--- src/rtl/bram_arb_pkg.sv ---
// Shared types for the two-requester BRAM port arbiter: FSM state, requester id, tag stage.
package bram_arb_pkg;

    typedef enum logic {
        ST_INIT = 1'b0,
        ST_RUN  = 1'b1
    } state_e;

    typedef enum logic {
        REQ0 = 1'b0,
        REQ1 = 1'b1
    } req_id_e;

    // Byte address sits above three bit-select LSBs on the DPB address bus in 8-bit mode.
    localparam int AD_SHIFT = 3;

    typedef struct packed {
        logic    vld;
        req_id_e id;
    } tag_t;

endpackage

--- src/rtl/bram_arb_rr.sv ---
// Two-way round-robin grant; combinational grant, registered last-grant (resets to requester 1).
module bram_arb_rr
    import bram_arb_pkg::*;
(
    input  logic       clk_i,
    input  logic       rst_ni,
    input  logic       en_i,
    input  logic [1:0] vld_i,
    output logic [1:0] gnt_o
);

    req_id_e last_q;

    always_comb begin
        gnt_o = 2'b00;
        if (en_i) begin
            if (&vld_i) begin
                gnt_o = (last_q == REQ1) ? 2'b01 : 2'b10;
            end else begin
                gnt_o = vld_i;
            end
        end
    end

    always_ff @(posedge clk_i) begin
        if (!rst_ni) begin
            last_q <= REQ1;
        end else if (gnt_o[0]) begin
            last_q <= REQ0;
        end else if (gnt_o[1]) begin
            last_q <= REQ1;
        end
    end

endmodule

--- src/rtl/bram_port_arbiter.sv ---
// Arbitrates two byte-wide requesters onto one DPB port; reads return READ_LATENCY+1 cycles after transfer.
// Define BRAM_PORT_ARBITER_CLEAR_EN to zero the whole memory in INIT after every reset.
module bram_port_arbiter
    import bram_arb_pkg::*;
#(
    parameter int ADDR_W       = 11,
    parameter int READ_LATENCY = 1
) (
    input  logic              CLK,
    input  logic              RESETN,
    input  logic              REQ0_VALID,
    output logic              REQ0_READY,
    input  logic              REQ0_WE,
    input  logic [ADDR_W-1:0] REQ0_ADDR,
    input  logic [7:0]        REQ0_WDATA,
    input  logic              REQ1_VALID,
    output logic              REQ1_READY,
    input  logic              REQ1_WE,
    input  logic [ADDR_W-1:0] REQ1_ADDR,
    input  logic [7:0]        REQ1_WDATA,
    output logic              RSP0_VALID,
    output logic [7:0]        RSP0_RDATA,
    output logic              RSP1_VALID,
    output logic [7:0]        RSP1_RDATA,
    output logic              MEM_CE,
    output logic              MEM_OCE,
    output logic              MEM_WRE,
    output logic [13:0]       MEM_AD,
    output logic [15:0]       MEM_DI,
    output logic [2:0]        MEM_BLKSEL,
    output logic              MEM_RESET,
    input  logic [15:0]       MEM_DO
);

    generate
        if (READ_LATENCY != 1 && READ_LATENCY != 2) begin : g_bad_latency
            $error("bram_port_arbiter: READ_LATENCY must be 1 or 2");
        end
    endgenerate

    state_e                  state_q;
    logic                    run_en;
    logic [1:0]              gnt;
    logic                    xfer;
    req_id_e                 sel_id;
    logic                    we_sel;
    logic [ADDR_W-1:0]       addr_sel;
    logic [7:0]              wdata_sel;
    logic                    init_wr;
    logic [ADDR_W-1:0]       init_addr;
    tag_t                    tag_in;
    tag_t [READ_LATENCY:0]   tag_q;
    tag_t                    cap;
    logic [7:0]              rdata0_q;
    logic [7:0]              rdata1_q;
    logic                    mem_reset_q;
    logic                    unused_do_hi;

    // RESETN gating keeps requesters and INIT writes off the port while reset is held.
    assign run_en = RESETN && (state_q == ST_RUN);

    bram_arb_rr u_rr (
        .clk_i  (CLK),
        .rst_ni (RESETN),
        .en_i   (run_en),
        .vld_i  ({REQ1_VALID, REQ0_VALID}),
        .gnt_o  (gnt)
    );

    assign REQ0_READY = gnt[0];
    assign REQ1_READY = gnt[1];
    assign xfer       = |gnt;
    assign sel_id     = gnt[1] ? REQ1 : REQ0;
    assign we_sel     = gnt[1] ? REQ1_WE    : REQ0_WE;
    assign addr_sel   = gnt[1] ? REQ1_ADDR  : REQ0_ADDR;
    assign wdata_sel  = gnt[1] ? REQ1_WDATA : REQ0_WDATA;

`ifdef BRAM_PORT_ARBITER_CLEAR_EN
    logic [ADDR_W-1:0] cnt_q;

    assign init_wr   = RESETN && (state_q == ST_INIT);
    assign init_addr = cnt_q;

    always_ff @(posedge CLK) begin
        if (!RESETN) begin
            state_q <= ST_INIT;
            cnt_q   <= '0;
        end else begin
            case (state_q)
                ST_INIT: begin
                    cnt_q <= cnt_q + ADDR_W'(1);
                    if (&cnt_q) begin
                        state_q <= ST_RUN;
                    end
                end
                default: state_q <= ST_RUN;
            endcase
        end
    end
`else
    assign init_wr   = 1'b0;
    assign init_addr = '0;

    always_ff @(posedge CLK) begin
        if (!RESETN) begin
            state_q <= ST_INIT;
        end else begin
            state_q <= ST_RUN;
        end
    end
`endif

    assign MEM_CE     = xfer || init_wr;
    assign MEM_WRE    = (xfer && we_sel) || init_wr;
    assign MEM_AD     = init_wr ? (14'(init_addr) << AD_SHIFT) : (14'(addr_sel) << AD_SHIFT);
    assign MEM_DI     = init_wr ? 16'h0000 : {8'h00, wdata_sel};
    assign MEM_OCE    = 1'b1;
    assign MEM_BLKSEL = 3'b000;
    assign MEM_RESET  = mem_reset_q;
    assign unused_do_hi = ^MEM_DO[15:8];

    assign tag_in.vld = xfer && !we_sel;
    assign tag_in.id  = sel_id;

    // Stage READ_LATENCY-1 lines up with the edge at which the DPB output holds this read's data.
    assign cap = tag_q[READ_LATENCY-1];

    always_ff @(posedge CLK) begin
        if (!RESETN) begin
            tag_q    <= '0;
            rdata0_q <= 8'h00;
            rdata1_q <= 8'h00;
        end else begin
            tag_q <= {tag_q[READ_LATENCY-1:0], tag_in};
            if (cap.vld && cap.id == REQ0) begin
                rdata0_q <= MEM_DO[7:0];
            end
            if (cap.vld && cap.id == REQ1) begin
                rdata1_q <= MEM_DO[7:0];
            end
        end
    end

    always_ff @(posedge CLK) begin
        mem_reset_q <= !RESETN;
    end

    assign RSP0_VALID = tag_q[READ_LATENCY].vld && (tag_q[READ_LATENCY].id == REQ0);
    assign RSP1_VALID = tag_q[READ_LATENCY].vld && (tag_q[READ_LATENCY].id == REQ1);
    assign RSP0_RDATA = rdata0_q;
    assign RSP1_RDATA = rdata1_q;

endmodule

--- config.mk ---
export PLATFORM = asap7
export DESIGN_NAME = bram_port_arbiter
export DESIGN_NICKNAME = d
export VERILOG_FILES = /design/src/rtl/bram_arb_pkg.sv /design/src/rtl/bram_arb_rr.sv /design/src/rtl/bram_port_arbiter.sv
export SDC_FILE = /design/constraint.sdc
export NUM_CORES = 1
export LEC_CHECK = 0
export ABC_AREA = 1
export ABC_CLOCK_PERIOD_IN_PS = 310
export BUFFER_PORTS_ARGS = -buffer_cell BUFx2_ASAP7_75t_R
export CORE_ASPECT_RATIO = 0.5
export CORE_MARGIN = 1.2
export CORE_UTILIZATION = 44
export CORNER = WC
export DETAILED_ROUTE_END_ITERATION = 6
export PLACE_DENSITY = 0.82
export REMOVE_ABC_BUFFERS = 1
export SLEW_MARGIN = 20
export SYNTH_ARGS = -nofsm -noshare
export SYNTH_HDL_FRONTEND = slang
export SYNTH_SLANG_ARGS = --single-unit
--- constraint.sdc ---
# times in ps, capacitances in fF
create_clock -name CLK -period 310 [get_ports CLK]
set_clock_uncertainty 20 [all_clocks]
set_input_delay 0 -clock CLK [delete_from_list [all_inputs] [get_ports CLK]]
set_output_delay 0 -clock CLK [all_outputs]
set_load 10 [all_outputs]
==> run_summary.xml, run 1 <==
<?xml version="1.0" encoding="UTF-8"?>
<metrics>
  <group name="outcome">
    <metric name="run_status" unit="">finished with violations</metric>
    <metric name="failing_checks" unit="">setup timing</metric>
  </group>
  <group name="cells_and_area">
    <metric name="diodes" unit="">0</metric>
    <metric name="fraction_of_final_layout_cells_with_drive_strength_greater_than_1" unit="">0.465</metric>
    <metric name="post_layout_nonfiller_instances" unit="">378</metric>
    <metric name="postLayoutCellArea" unit="um^2">34.7</metric>
    <metric name="num-nets-final" unit="">403</metric>
    <metric name="finish.utilization" unit="">0.714</metric>
    <metric name="area_growth" unit="%">56.0</metric>
    <metric name="nFillCells" unit="">242</metric>
  </group>
  <group name="critical_path">
    <metric name="worstPathMaxFanout" unit="">20</metric>
    <metric name="cp_slowest_cell" unit="">DFFHQNx1_ASAP7_75t_R</metric>
    <metric name="slowest_delay" unit="ps">98</metric>
    <metric name="critPathArrivalTime" unit="ps">362</metric>
    <metric name="crit_path_cells" unit="">INVx2 -&gt; NAND2x2 -&gt; BUFx10 -&gt; OAI21x1 -&gt; OAI21x1 -&gt; BUFx4f</metric>
    <metric name="critical_path_required" unit="ps">290</metric>
    <metric name="critical_path.startpoint_type" unit="">flip-flop</metric>
    <metric name="worstSetupPathType" unit="">reg2out</metric>
    <metric name="crit_buf_inv" unit="">3</metric>
    <metric name="worst_path_dominant_cell_family" unit="">buffers and inverters</metric>
    <metric name="worst_setup_path_end_kind" unit="">output pin</metric>
    <metric name="critPathMostFrequentCell" unit="">OAI21x1_ASAP7_75t_R</metric>
  </group>
  <group name="cts">
    <metric name="cts_sinks" unit="">23</metric>
    <metric name="clock_latency_reported_for_the_late_side_of_the_worst_skew_pair" unit="ps">71</metric>
    <metric name="clock_tree.root_cell" unit="">BUFx2_ASAP7_75t_R</metric>
    <metric name="ctsHtreeMaxLevel" unit="">1</metric>
    <metric name="clk_pin_slew_worst_paths" unit="ps">59</metric>
    <metric name="cts_made_buffers" unit="">3</metric>
    <metric name="tritoncts" unit="">built</metric>
    <metric name="ctsLongestPathBuffers" unit="">2</metric>
  </group>
  <group name="logic_synthesis">
    <metric name="post_synthesis_cells" unit="">208</metric>
    <metric name="synth-warning-count" unit="">1</metric>
    <metric name="post_synth_and_or_nand_nor_area_fraction" unit="">0.173</metric>
    <metric name="netlist-cell-type-count" unit="">18</metric>
    <metric name="synthAdderAreaFrac" unit="">0</metric>
    <metric name="sequential_share_of_the_synthesized_area" unit="">0.302</metric>
    <metric name="synth_seq_cells" unit="">23</metric>
    <metric name="syn-cell-area" unit="um^2">22.2</metric>
    <metric name="yosys.area.top_type_share" unit="">0.302</metric>
    <metric name="ys_async_sr_fraction" unit="">0</metric>
    <metric name="synth.largest_area_cell" unit="">DFFHQNx1_ASAP7_75t_R</metric>
    <metric name="yosys_most_used_dff" unit="">DFFHQNx1_ASAP7_75t_R</metric>
    <metric name="syn-mean-instance-area" unit="um^2">0.107</metric>
    <metric name="synth_comb_area_leader" unit="">compound AO/OA/AOI/OAI gates</metric>
    <metric name="synth_area_leaders" unit="">DFFHQNx1_ASAP7_75t_R, OAI21x1_ASAP7_75t_R, INVx1_ASAP7_75t_R, BUFx2_ASAP7_75t_R, AO21x1_ASAP7_75t_R</metric>
    <metric name="fraction_of_synthesized_cell_area_in_xor_and_xnor_cells" unit="">0</metric>
    <metric name="synth-compound-area-share" unit="">0.311</metric>
  </group>
  <group name="route">
    <metric name="drt_drc_violations_left" unit="">0</metric>
    <metric name="wl_per_cell" unit="um">1.51</metric>
    <metric name="routed_wirelength" unit="um">572</metric>
    <metric name="drt_iter0_drc" unit="">35</metric>
    <metric name="final_antenna_net_count" unit="">0</metric>
    <metric name="drt_first_pass_iters" unit="">3</metric>
    <metric name="num_vias" unit="">2115</metric>
    <metric name="drt-vias-per-instance" unit="">5.60</metric>
  </group>
  <group name="power">
    <metric name="clock_power_share" unit="">0.192</metric>
    <metric name="intPower" unit="mW">0.123</metric>
    <metric name="power_switching" unit="mW">0.0799</metric>
    <metric name="power_density_of_the_placed_cells" unit="mW/mm^2">5860</metric>
    <metric name="vdd_ir_drop_max" unit="mV">3.14</metric>
    <metric name="power_leakage" unit="nW">457</metric>
    <metric name="power" unit="mW">0.203</metric>
    <metric name="power_frac_comb" unit="">0.452</metric>
    <metric name="swShare" unit="">0.393</metric>
    <metric name="power.share.sequential" unit="">0.356</metric>
  </group>
  <group name="sta">
    <metric name="rsz0062_at_grt" unit="">yes</metric>
    <metric name="setup_viol" unit="">24</metric>
    <metric name="finalWorstPathRequiredPeriod" unit="ps">382</metric>
    <metric name="worstMarginPinSlew" unit="ps">97.1</metric>
    <metric name="timing.final.crit_share" unit="">1.23</metric>
    <metric name="final_critical_path_setup_slack" unit="ps">-72.3</metric>
    <metric name="finalMaxSlewViolations" unit="">0</metric>
    <metric name="hold_viol_final" unit="">0</metric>
    <metric name="fmax_achieved" unit="MHz">2620</metric>
    <metric name="hold_ws" unit="ps">10.6</metric>
    <metric name="relative_slew_margins" unit="">0.697</metric>
  </group>
  <group name="place">
    <metric name="detailed_place.area" unit="um^2">29.5</metric>
    <metric name="dp.cells" unit="">336</metric>
    <metric name="io_buffer_count" unit="">93</metric>
    <metric name="hpwlAfterDp" unit="um">465</metric>
    <metric name="final_replace_weighted_congestion" unit="">0.559</metric>
  </group>
  <group name="floorplan">
    <metric name="die-height" unit="um">7.43</metric>
    <metric name="x_dimension_of_the_die" unit="um">12.4</metric>
    <metric name="pin_count" unit="">117</metric>
    <metric name="rows" unit="">18</metric>
    <metric name="std_cell_core_area" unit="um^2">48.6</metric>
    <metric name="initial_utilization" unit="">0.458</metric>
    <metric name="fp.dieArea" unit="um^2">92.4</metric>
  </group>
  <group name="hold_path">
    <metric name="worstHoldPathType" unit="">in2reg</metric>
  </group>
  <group name="run">
    <metric name="max_cap_violations" unit="">0</metric>
  </group>
  <group name="global_routing">
    <metric name="grt_usage" unit="">0.0758</metric>
    <metric name="grt_overflow_total" unit="">0</metric>
    <metric name="grt_pass1_wl" unit="um">933</metric>
    <metric name="grt_start_max_net_pins" unit="">21</metric>
    <metric name="number_of_global_route_vias_before_repair" unit="">2245</metric>
  </group>
</metrics>
power groups by stage:
stage          Clock, mW  Sequential (mW)  Combinational (mW)
2_1_floorplan          0           0.0760              0.0544
3_3_place_gp           0           0.0753              0.0773
3_5_place_dp           0           0.0754              0.0782
4_1_cts           0.0392           0.0724              0.0912
5_1_grt           0.0415           0.0726              0.0950
6_report          0.0390           0.0724              0.0918
synth_stat cells, types with 2 or more instances:
cell type and number:
AO21x1_ASAP7_75t_R 17, BUFx6f_ASAP7_75t_R 3, OR3x1_ASAP7_75t_R 16, NAND3x1_ASAP7_75t_R 2, NAND2x2_ASAP7_75t_R 2, AND3x1_ASAP7_75t_R 16, INVx2_ASAP7_75t_R 5, INVx1_ASAP7_75t_R 45
OAI21x1_ASAP7_75t_R 41, NOR2x1_ASAP7_75t_R 5, AOI21x1_ASAP7_75t_R 3, DFFHQNx1_ASAP7_75t_R 23, BUFx2_ASAP7_75t_R 21, BUFx3_ASAP7_75t_R 5
cell usage in the layout, fill, tap and decap left out:
| cell type | n |
|---|---|
| TIELOx1_ASAP7_75t_R | 14 |
| BUFx6f_ASAP7_75t_R | 25 |
| INVx3_ASAP7_75t_R | 2 |
| INVx1_ASAP7_75t_R | 44 |
| NOR2x1_ASAP7_75t_R | 5 |
| NAND3x1_ASAP7_75t_R | 2 |
| BUFx4f_ASAP7_75t_R | 3 |
| OR3x1_ASAP7_75t_R | 16 |
| AOI211x1_ASAP7_75t_R | 1 |
| NAND2x2_ASAP7_75t_R | 2 |
| AOI21x1_ASAP7_75t_R | 3 |
| AND3x1_ASAP7_75t_R | 16 |
| OA211x2_ASAP7_75t_R | 1 |
| INVx2_ASAP7_75t_R | 4 |
| OAI21x1_ASAP7_75t_R | 41 |
| TIEHIx1_ASAP7_75t_R | 1 |
| BUFx3_ASAP7_75t_R | 3 |
| AO21x1_ASAP7_75t_R | 17 |
| BUFx2_ASAP7_75t_R | 117 |
| BUFx10_ASAP7_75t_R | 2 |
| DFFHQNx1_ASAP7_75t_R | 23 |
final cells by class:
class                      count  area (um^2)  area share
tap                           36         1.05      0.0303
inverter                      50         2.30      0.0664
clock buffer                   4        0.423      0.0122
multi-input combinational    104         10.8       0.310
tie                           15        0.656      0.0189
timing repair buffer         146         12.8       0.368
sequential                    23         6.71       0.193
stage by stage:
| stage | setup WS [ps] | setup TNS, ps |
|---|---|---|
| detailed placement | -6.42 | -82.3 |
| global route | -92.3 | -2030 |
| CTS | -71.4 | -1555 |
| finish | -72.3 | -1565 |
| floorplan | -127 | -3094 |
| global placement | 1.50 | 0 |
path summary, 6_finish.rpt:
check	from	to	slack, ps	depth (start not counted)
max	state_q$_DFF_P_	MEM_DI[2]	-72	6
min	REQ1_VALID	u_rr.last_q$_SDFFE_PN1P_	11	5
max reg2reg	state_q$_DFF_P_	cap[1]$_SDFF_PN0_	-10	8
min reg2reg	RSP0_RDATA[1]$_SDFFE_PN0P_	RSP0_RDATA[1]$_SDFFE_PN0P_	95	3
flip-flops by register name, summed over array words and instances, names as in the netlist:
name and count:
tag_q 2, cap 2, u_rr.last_q 1, MEM_RESET 1, RSP1_RDATA 8, RSP0_RDATA 8, state_q 1
worst min-delay path, cell delays in order:
cell	delay (ps)
BUFx2_ASAP7_75t_R	23
BUFx2_ASAP7_75t_R	31
INVx1_ASAP7_75t_R	21
OA211x2_ASAP7_75t_R	42
NOR2x1_ASAP7_75t_R	14
logic make-up (layout without fill, tap and decap cells):
group / after synthesis / in the layout
AO/OA/AOI/OAI: 63 / 63
buffers and inverters: 79 / 200
flip-flops: 23 / 23
other: 2 / 15
AND/OR/NAND/NOR: 41 / 41
repair_timing:
item	4_1_cts	5_1_grt
gates resized for setup	73	7
gates cloned	1	0
setup buffers	2	2
pin swaps	5	9
setup endpoints to repair	23	28
hold buffers	34	0
hold endpoints to repair	20	0
metal layers:
metal / wire [um] / GRT usage / vias up
M7: 0 / 0 / -
M6: 0 / 0 / 0
M5: 36 / 0.0304 / 2
M4: 119 / 0.0783 / 50
M3: 251 / 0.146 / 153
M2: 165 / 0.121 / 1016
M1: - / - / 894
Note: power is estimated with default switching activity, not from simulation.
==> run 2: changes to the inputs <==
--- a/config.mk
+++ b/config.mk
@@ -5,15 +5,15 @@
 export SDC_FILE = /design/constraint.sdc
 export NUM_CORES = 1
 export LEC_CHECK = 0
-export ABC_AREA = 1
+export ABC_AREA = 0
 export ABC_CLOCK_PERIOD_IN_PS = 310
 export BUFFER_PORTS_ARGS = -buffer_cell BUFx2_ASAP7_75t_R
 export CORE_ASPECT_RATIO = 0.5
 export CORE_MARGIN = 1.2
-export CORE_UTILIZATION = 44
+export CORE_UTILIZATION = 42
 export CORNER = WC
 export DETAILED_ROUTE_END_ITERATION = 6
-export PLACE_DENSITY = 0.82
+export PLACE_DENSITY = 0.81
 export REMOVE_ABC_BUFFERS = 1
 export SLEW_MARGIN = 20
 export SYNTH_ARGS = -nofsm -noshare
==> run_summary.xml, run 2 <==
<?xml version="1.0" encoding="UTF-8"?>
<metrics>
  <group name="outcome">
    <metric name="run_status" unit="">finished with violations</metric>
    <metric name="failing_checks" unit="">setup timing</metric>
  </group>
  <group name="route">
    <metric name="routed_wirelength" unit="um">601</metric>
    <metric name="drt_drc_violations_left" unit="">0</metric>
    <metric name="num_vias" unit="">1994</metric>
    <metric name="wl_per_cell" unit="um">1.81</metric>
    <metric name="drt-vias-per-instance" unit="">6.01</metric>
    <metric name="drt_iter0_drc" unit="">52</metric>
    <metric name="final_antenna_net_count" unit="">0</metric>
    <metric name="drt_first_pass_iters" unit="">4</metric>
  </group>
  <group name="cts">
    <metric name="cts_made_buffers" unit="">3</metric>
    <metric name="cts_sinks" unit="">23</metric>
    <metric name="tritoncts" unit="">built</metric>
    <metric name="clock_latency_reported_for_the_late_side_of_the_worst_skew_pair" unit="ps">71</metric>
    <metric name="clock_tree.root_cell" unit="">BUFx2_ASAP7_75t_R</metric>
    <metric name="ctsLongestPathBuffers" unit="">2</metric>
    <metric name="clk_pin_slew_worst_paths" unit="ps">56</metric>
    <metric name="ctsHtreeMaxLevel" unit="">1</metric>
  </group>
  <group name="place">
    <metric name="final_replace_weighted_congestion" unit="">0.551</metric>
    <metric name="dp.cells" unit="">284</metric>
    <metric name="io_buffer_count" unit="">93</metric>
    <metric name="hpwlAfterDp" unit="um">423</metric>
  </group>
  <group name="floorplan">
    <metric name="std_cell_core_area" unit="um^2">44.4</metric>
    <metric name="die-height" unit="um">7.27</metric>
    <metric name="x_dimension_of_the_die" unit="um">12.1</metric>
    <metric name="initial_utilization" unit="">0.449</metric>
    <metric name="rows" unit="">17</metric>
    <metric name="fp.dieArea" unit="um^2">88.3</metric>
    <metric name="pin_count" unit="">117</metric>
  </group>
  <group name="logic_synthesis">
    <metric name="post_synthesis_cells" unit="">179</metric>
    <metric name="synth.top_cells.by_count" unit="">BUFx2_ASAP7_75t_R, DFFHQNx1_ASAP7_75t_R, INVx1_ASAP7_75t_R, AO21x1_ASAP7_75t_R, AND3x1_ASAP7_75t_R</metric>
    <metric name="syn-mean-instance-area" unit="um^2">0.111</metric>
    <metric name="sequential_share_of_the_synthesized_area" unit="">0.337</metric>
    <metric name="synth_area_leaders" unit="">DFFHQNx1_ASAP7_75t_R, BUFx2_ASAP7_75t_R, OA211x2_ASAP7_75t_R, AO21x1_ASAP7_75t_R, AND3x1_ASAP7_75t_R</metric>
    <metric name="synth_seq_cells" unit="">23</metric>
    <metric name="yosysMostFrequentCell" unit="">BUFx2_ASAP7_75t_R</metric>
    <metric name="yosys.area.top_type_share" unit="">0.337</metric>
    <metric name="synth-warning-count" unit="">1</metric>
    <metric name="yosys_most_used_dff" unit="">DFFHQNx1_ASAP7_75t_R</metric>
    <metric name="synth.largest_area_cell" unit="">DFFHQNx1_ASAP7_75t_R</metric>
    <metric name="ys_async_sr_fraction" unit="">0</metric>
    <metric name="syn-cell-area" unit="um^2">19.9</metric>
    <metric name="netlist-cell-type-count" unit="">21</metric>
  </group>
  <group name="critical_path">
    <metric name="slowest_delay" unit="ps">90</metric>
    <metric name="worst_setup_path_end_kind" unit="">output pin</metric>
    <metric name="crit_path_cells" unit="">INVx2 -&gt; OA211x2 -&gt; BUFx6f -&gt; AND3x1 -&gt; AO21x2 -&gt; BUFx6f</metric>
    <metric name="critPathMostFrequentCell" unit="">BUFx6f_ASAP7_75t_R</metric>
    <metric name="cp_slowest_cell" unit="">DFFHQNx1_ASAP7_75t_R</metric>
    <metric name="worstPathMaxFanout" unit="">7</metric>
    <metric name="critical_path_required" unit="ps">290</metric>
    <metric name="r2r-start" unit="">state_q$_DFF_P_</metric>
    <metric name="critPathArrivalTime" unit="ps">400</metric>
    <metric name="worst-r2r-setup-slack" unit="ps">-35</metric>
    <metric name="critical_path.startpoint_type" unit="">flip-flop</metric>
    <metric name="worstSetupPathType" unit="">reg2out</metric>
    <metric name="reg2regPathDepth" unit="">8</metric>
    <metric name="r2r_end" unit="">u_rr.last_q$_SDFFE_PN1P_</metric>
  </group>
  <group name="sta">
    <metric name="finalMaxSlewViolations" unit="">0</metric>
    <metric name="finalWorstPathRequiredPeriod" unit="ps">420</metric>
    <metric name="rsz0062_at_grt" unit="">yes</metric>
    <metric name="hold_ws" unit="ps">5.44</metric>
    <metric name="setup_viol" unit="">25</metric>
    <metric name="relative_slew_margins" unit="">0.662</metric>
    <metric name="hold_viol_final" unit="">0</metric>
    <metric name="worstMarginPinSlew" unit="ps">108</metric>
    <metric name="fmax_achieved" unit="MHz">2380</metric>
    <metric name="timing.final.crit_share" unit="">1.36</metric>
    <metric name="final_critical_path_setup_slack" unit="ps">-110</metric>
  </group>
  <group name="global_routing">
    <metric name="grt_start_max_net_pins" unit="">20</metric>
    <metric name="grt_usage" unit="">0.0794</metric>
    <metric name="grt_pass1_wl" unit="um">906</metric>
    <metric name="number_of_global_route_vias_before_repair" unit="">1990</metric>
    <metric name="grt_overflow_total" unit="">0</metric>
  </group>
  <group name="cells_and_area">
    <metric name="num-nets-final" unit="">359</metric>
    <metric name="area_growth" unit="%">53.8</metric>
    <metric name="post_layout_nonfiller_instances" unit="">332</metric>
    <metric name="final_cell_mix" unit="">BUFx2_ASAP7_75t_R, BUFx6f_ASAP7_75t_R, DFFHQNx1_ASAP7_75t_R, INVx1_ASAP7_75t_R, AO21x1_ASAP7_75t_R</metric>
    <metric name="finish.utilization" unit="">0.691</metric>
    <metric name="fraction_of_final_layout_cells_with_drive_strength_greater_than_1" unit="">0.617</metric>
    <metric name="nFillCells" unit="">209</metric>
    <metric name="mostFrequentLayoutCell" unit="">BUFx2_ASAP7_75t_R</metric>
    <metric name="diodes" unit="">0</metric>
  </group>
  <group name="hold_path">
    <metric name="hold_path_depth" unit="">6</metric>
    <metric name="worstHoldPathType" unit="">in2reg</metric>
    <metric name="timing.hold.worst_endpoint" unit="">cap[1]$_SDFF_PN0_</metric>
    <metric name="min_from" unit="">REQ1_WE</metric>
  </group>
  <group name="power">
    <metric name="vdd_ir_drop_max" unit="mV">2.05</metric>
    <metric name="power_leakage" unit="nW">438</metric>
    <metric name="power" unit="mW">0.188</metric>
    <metric name="power_density_of_the_placed_cells" unit="mW/mm^2">6120</metric>
  </group>
  <group name="run">
    <metric name="max_cap_violations" unit="">0</metric>
  </group>
</metrics>
[run 2: final cells by class]
| cell class | instances | area, um^2 | area share |
|---|---|---|---|
| clock buffer | 4 | 0.292 | 0.00951 |
| inverter | 26 | 1.18 | 0.0385 |
| multi-input combinational | 85 | 8.35 | 0.272 |
| sequential | 23 | 6.71 | 0.219 |
| tap | 34 | 0.991 | 0.0323 |
| tie | 15 | 0.656 | 0.0214 |
| timing repair buffer | 145 | 12.5 | 0.407 |
[run 2: metrics by stage]
| step | setup TNS, ps | setup slack [ps] | instance area (um^2) |
|---|---|---|---|
| final | -2441 | -110 | 30.7 |
| after CTS | -2281 | -107 | 29.8 |
| after global routing | -2800 | -123 | 30.7 |
| after detailed placement | -750 | -41.6 | 25.3 |
| after global placement | -654 | -36.4 | 25.3 |
| after floorplan | -1287 | -71.2 | 16.8 |
[run 2: worst max-delay path: cells and delay by family, from the launching register on]
kind / cells / cell delay (ps)
compound gates: 2 / 117
buf+inv: 3 / 92
flops: 1 / 90
simple gates: 1 / 27
[run 2: how the worst max path moves through the flow]
stage | start | end
finish | state_q$_DFF_P_ | MEM_DI[1]
global route | state_q$_DFF_P_ | MEM_DI[1]
CTS | state_q$_DFF_P_ | MEM_AD[3]
detailed placement | state_q$_DFF_P_ | MEM_AD[3]
global placement | state_q$_DFF_P_ | MEM_AD[3]
floorplan | state_q$_DFF_P_ | MEM_AD[10]
[run 2: layer usage]
metal  global-route usage  up-vias  share of wire  routed length [um]
M7                      0        -              0                   0
M6                      0        0              0                   0
M5                 0.0460        0           0.10                  60
M4                 0.0715       64           0.17                 104
M3                  0.146      178           0.42                 253
M2                  0.133      973           0.30                 183
M1                      -      779              -                   -
[run 2: cell families after synthesis]
logic type,after synthesis,synth area share
compound gates,48,0.249
buf+inv,70,0.247
flops,23,0.337
other cells,2,0.00439
simple gates,36,0.162
[run 2: where the power goes]
part,internal [mW],leakage [nW],switching (mW)
clock,0.0103,3.77,0.0201
sequential,0.0715,61.1,0.000935
combinational,0.0334,374,0.0511
total,0.115,438,0.0722
[run 2: repair_timing]
action	CTS	global route
pin swaps	19	3
hold endpoints to repair	22	15
setup endpoints to repair	25	26
gates cloned	2	0
gates resized for setup	73	4
hold buffers	30	8
setup buffers	1	3
==> run 3: changes to the inputs <==
--- a/config.mk
+++ b/config.mk
@@ -5,7 +5,6 @@
 export SDC_FILE = /design/constraint.sdc
 export NUM_CORES = 1
 export LEC_CHECK = 0
-export ABC_AREA = 0
 export ABC_CLOCK_PERIOD_IN_PS = 310
 export BUFFER_PORTS_ARGS = -buffer_cell BUFx2_ASAP7_75t_R
 export CORE_ASPECT_RATIO = 0.5
@@ -14,8 +13,6 @@
 export CORNER = WC
 export DETAILED_ROUTE_END_ITERATION = 6
 export PLACE_DENSITY = 0.81
-export REMOVE_ABC_BUFFERS = 1
-export SLEW_MARGIN = 20
 export SYNTH_ARGS = -nofsm -noshare
 export SYNTH_HDL_FRONTEND = slang
 export SYNTH_SLANG_ARGS = --single-unit
==> run_summary.xml, run 3 (synthesized netlist as in run 2, its figures left out) <==
<?xml version="1.0" encoding="UTF-8"?>
<metrics>
  <group name="sta">
    <metric name="setup_viol" unit="">24</metric>
    <metric name="fmax_achieved" unit="MHz">2390</metric>
    <metric name="finalWorstPathRequiredPeriod" unit="ps">418</metric>
    <metric name="hold_ws" unit="ps">-5.48</metric>
    <metric name="setup_tns" unit="ps">-2334</metric>
    <metric name="final_critical_path_setup_slack" unit="ps">-108</metric>
    <metric name="hold_viol_final" unit="">1</metric>
    <metric name="relative_slew_margins" unit="">0.657</metric>
    <metric name="worstMarginPinSlew" unit="ps">110</metric>
    <metric name="rsz0062_at_grt" unit="">yes</metric>
    <metric name="finalMaxSlewViolations" unit="">0</metric>
    <metric name="timing.final.crit_share" unit="">1.35</metric>
  </group>
  <group name="power">
    <metric name="power_leakage" unit="nW">451</metric>
    <metric name="power_density_of_the_placed_cells" unit="mW/mm^2">6330</metric>
    <metric name="vdd_ir_drop_max" unit="mV">2.25</metric>
  </group>
  <group name="route">
    <metric name="num_vias" unit="">1945</metric>
    <metric name="final_antenna_net_count" unit="">0</metric>
    <metric name="drt_iter0_drc" unit="">23</metric>
    <metric name="routed_wirelength" unit="um">600</metric>
    <metric name="drt_drc_violations_left" unit="">0</metric>
    <metric name="drt_first_pass_iters" unit="">3</metric>
    <metric name="drt-vias-per-instance" unit="">5.89</metric>
    <metric name="wl_per_cell" unit="um">1.82</metric>
  </group>
  <group name="global_routing">
    <metric name="grt_usage" unit="">0.0793</metric>
    <metric name="grt_pass1_wl" unit="um">905</metric>
    <metric name="grt_overflow_total" unit="">0</metric>
    <metric name="number_of_global_route_vias_before_repair" unit="">1946</metric>
    <metric name="grt_start_max_net_pins" unit="">18</metric>
  </group>
  <group name="cts">
    <metric name="ctsLongestPathBuffers" unit="">2</metric>
    <metric name="clock_latency_reported_for_the_late_side_of_the_worst_skew_pair" unit="ps">70</metric>
    <metric name="tritoncts" unit="">built</metric>
    <metric name="clock_tree.root_cell" unit="">BUFx2_ASAP7_75t_R</metric>
    <metric name="clk_pin_slew_worst_paths" unit="ps">56</metric>
    <metric name="cts_made_buffers" unit="">3</metric>
    <metric name="ctsHtreeMaxLevel" unit="">1</metric>
    <metric name="cts_sinks" unit="">23</metric>
  </group>
  <group name="place">
    <metric name="detailed_place.area" unit="um^2">25.2</metric>
    <metric name="io_buffer_count" unit="">93</metric>
    <metric name="final_replace_weighted_congestion" unit="">0.531</metric>
    <metric name="hpwlAfterDp" unit="um">413</metric>
  </group>
  <group name="floorplan">
    <metric name="x_dimension_of_the_die" unit="um">12.1</metric>
    <metric name="fp.dieArea" unit="um^2">88.3</metric>
    <metric name="die-height" unit="um">7.27</metric>
    <metric name="initial_utilization" unit="">0.449</metric>
    <metric name="std_cell_core_area" unit="um^2">44.4</metric>
    <metric name="pin_count" unit="">117</metric>
    <metric name="rows" unit="">17</metric>
  </group>
  <group name="critical_path">
    <metric name="crit_path_cells" unit="">INVx2 -&gt; OA211x2 -&gt; BUFx6f -&gt; AND3x1 -&gt; AO21x1 -&gt; BUFx6f</metric>
    <metric name="critPathArrivalTime" unit="ps">398</metric>
    <metric name="critical_path_required" unit="ps">290</metric>
    <metric name="worst-r2r-setup-slack" unit="ps">-8</metric>
    <metric name="slowest_delay" unit="ps">91</metric>
    <metric name="critPathMostFrequentCell" unit="">BUFx6f_ASAP7_75t_R</metric>
    <metric name="critical_path.startpoint_type" unit="">flip-flop</metric>
    <metric name="worstSetupPathType" unit="">reg2out</metric>
    <metric name="worstPathMaxFanout" unit="">8</metric>
    <metric name="worst_setup_path_end_kind" unit="">output pin</metric>
    <metric name="cp_slowest_cell" unit="">DFFHQNx1_ASAP7_75t_R</metric>
  </group>
  <group name="cells_and_area">
    <metric name="area_growth" unit="%">55.2</metric>
    <metric name="nFillCells" unit="">199</metric>
    <metric name="final_cell_mix" unit="">BUFx2_ASAP7_75t_R, BUFx6f_ASAP7_75t_R, DFFHQNx1_ASAP7_75t_R, INVx1_ASAP7_75t_R, AO21x1_ASAP7_75t_R</metric>
    <metric name="postLayoutCellArea" unit="um^2">30.9</metric>
    <metric name="finish.utilization" unit="">0.697</metric>
    <metric name="diodes" unit="">0</metric>
    <metric name="mostFrequentLayoutCell" unit="">BUFx2_ASAP7_75t_R</metric>
    <metric name="fraction_of_final_layout_cells_with_drive_strength_greater_than_1" unit="">0.622</metric>
    <metric name="num-nets-final" unit="">357</metric>
  </group>
  <group name="outcome">
    <metric name="failing_checks" unit="">hold timing, setup timing</metric>
    <metric name="run_status" unit="">finished with violations</metric>
  </group>
  <group name="hold_path">
    <metric name="worstHoldPathType" unit="">in2reg</metric>
  </group>
  <group name="run">
    <metric name="max_cap_violations" unit="">0</metric>
  </group>
</metrics>
[run 3: cell types whose count changed in the layout (fill, tap and decap cells not counted), sizes merged]
| cell | change |
|---|---|
| BUF | -2 |
[run 3: worst paths after layout]
check                    start                   to  cells past startpoint
max            state_q$_DFF_P_            MEM_AD[8]                      6
min                     RESETN    cap[1]$_SDFF_PN0_                      5
max reg2reg    state_q$_DFF_P_    cap[1]$_SDFF_PN0_                      6
min reg2reg  cap[1]$_SDFF_PN0_  tag_q[3]$_SDFF_PN0_                      2
[run 3: stage by stage]
stage / power, mW / cells / worst slack [ps] / hold slack (ps)
finish: 0.196 / 330 / -108 / -5.48
global route: 0.201 / 330 / -121 / -8.44
global placement: 0.143 / 283 / -34.4 / 0.0489
CTS: 0.194 / 325 / -107 / -8.10
floorplan: 0.131 / 192 / -23.2 / -36.0
detailed placement: 0.144 / 283 / -41.7 / -0.140
[run 3: metal layers]
metal	vias to the layer above	wire length, um	track usage
M1	775	-	-
M2	940	203	0.157
M3	169	262	0.158
M4	61	81	0.0366
M5	0	54	0.0375
M6	0	0	0
M7	-	0	0
[run 3: cell type report]
type	count	area [um^2]	share of cell area
Clock buffer	4	0.423	0.0137
Inverter	26	1.22	0.0396
Multi-Input combinational cell	85	8.35	0.270
Sequential cell	23	6.71	0.217
Tap cell	34	0.991	0.0321
Tie cell	15	0.656	0.0212
Timing Repair Buffer	143	12.6	0.406
[run 3: report_power, final]
| part | switching (mW) | internal [mW] | leakage (nW) |
|---|---|---|---|
| Combinational | 0.0509 | 0.0334 | 383 |
| Clock | 0.0201 | 0.0184 | 7.07 |
| Sequential | 0.000889 | 0.0715 | 61.1 |
[run 3: what timing repair did]
item	in CTS	in global routing
hold buffers	32	4
setup buffers	6	1
gates cloned	2	0
pin swaps	18	13
hold endpoints to repair	21	8
gates resized for setup	79	6
setup endpoints to repair	25	26
[run 3: critical path, delay by kind of cell, from the launching register on]
kind            cells  cell delay, ps
buf+inv             3              94
flops               1              91
compound gates      2             115
simple gates        1              26
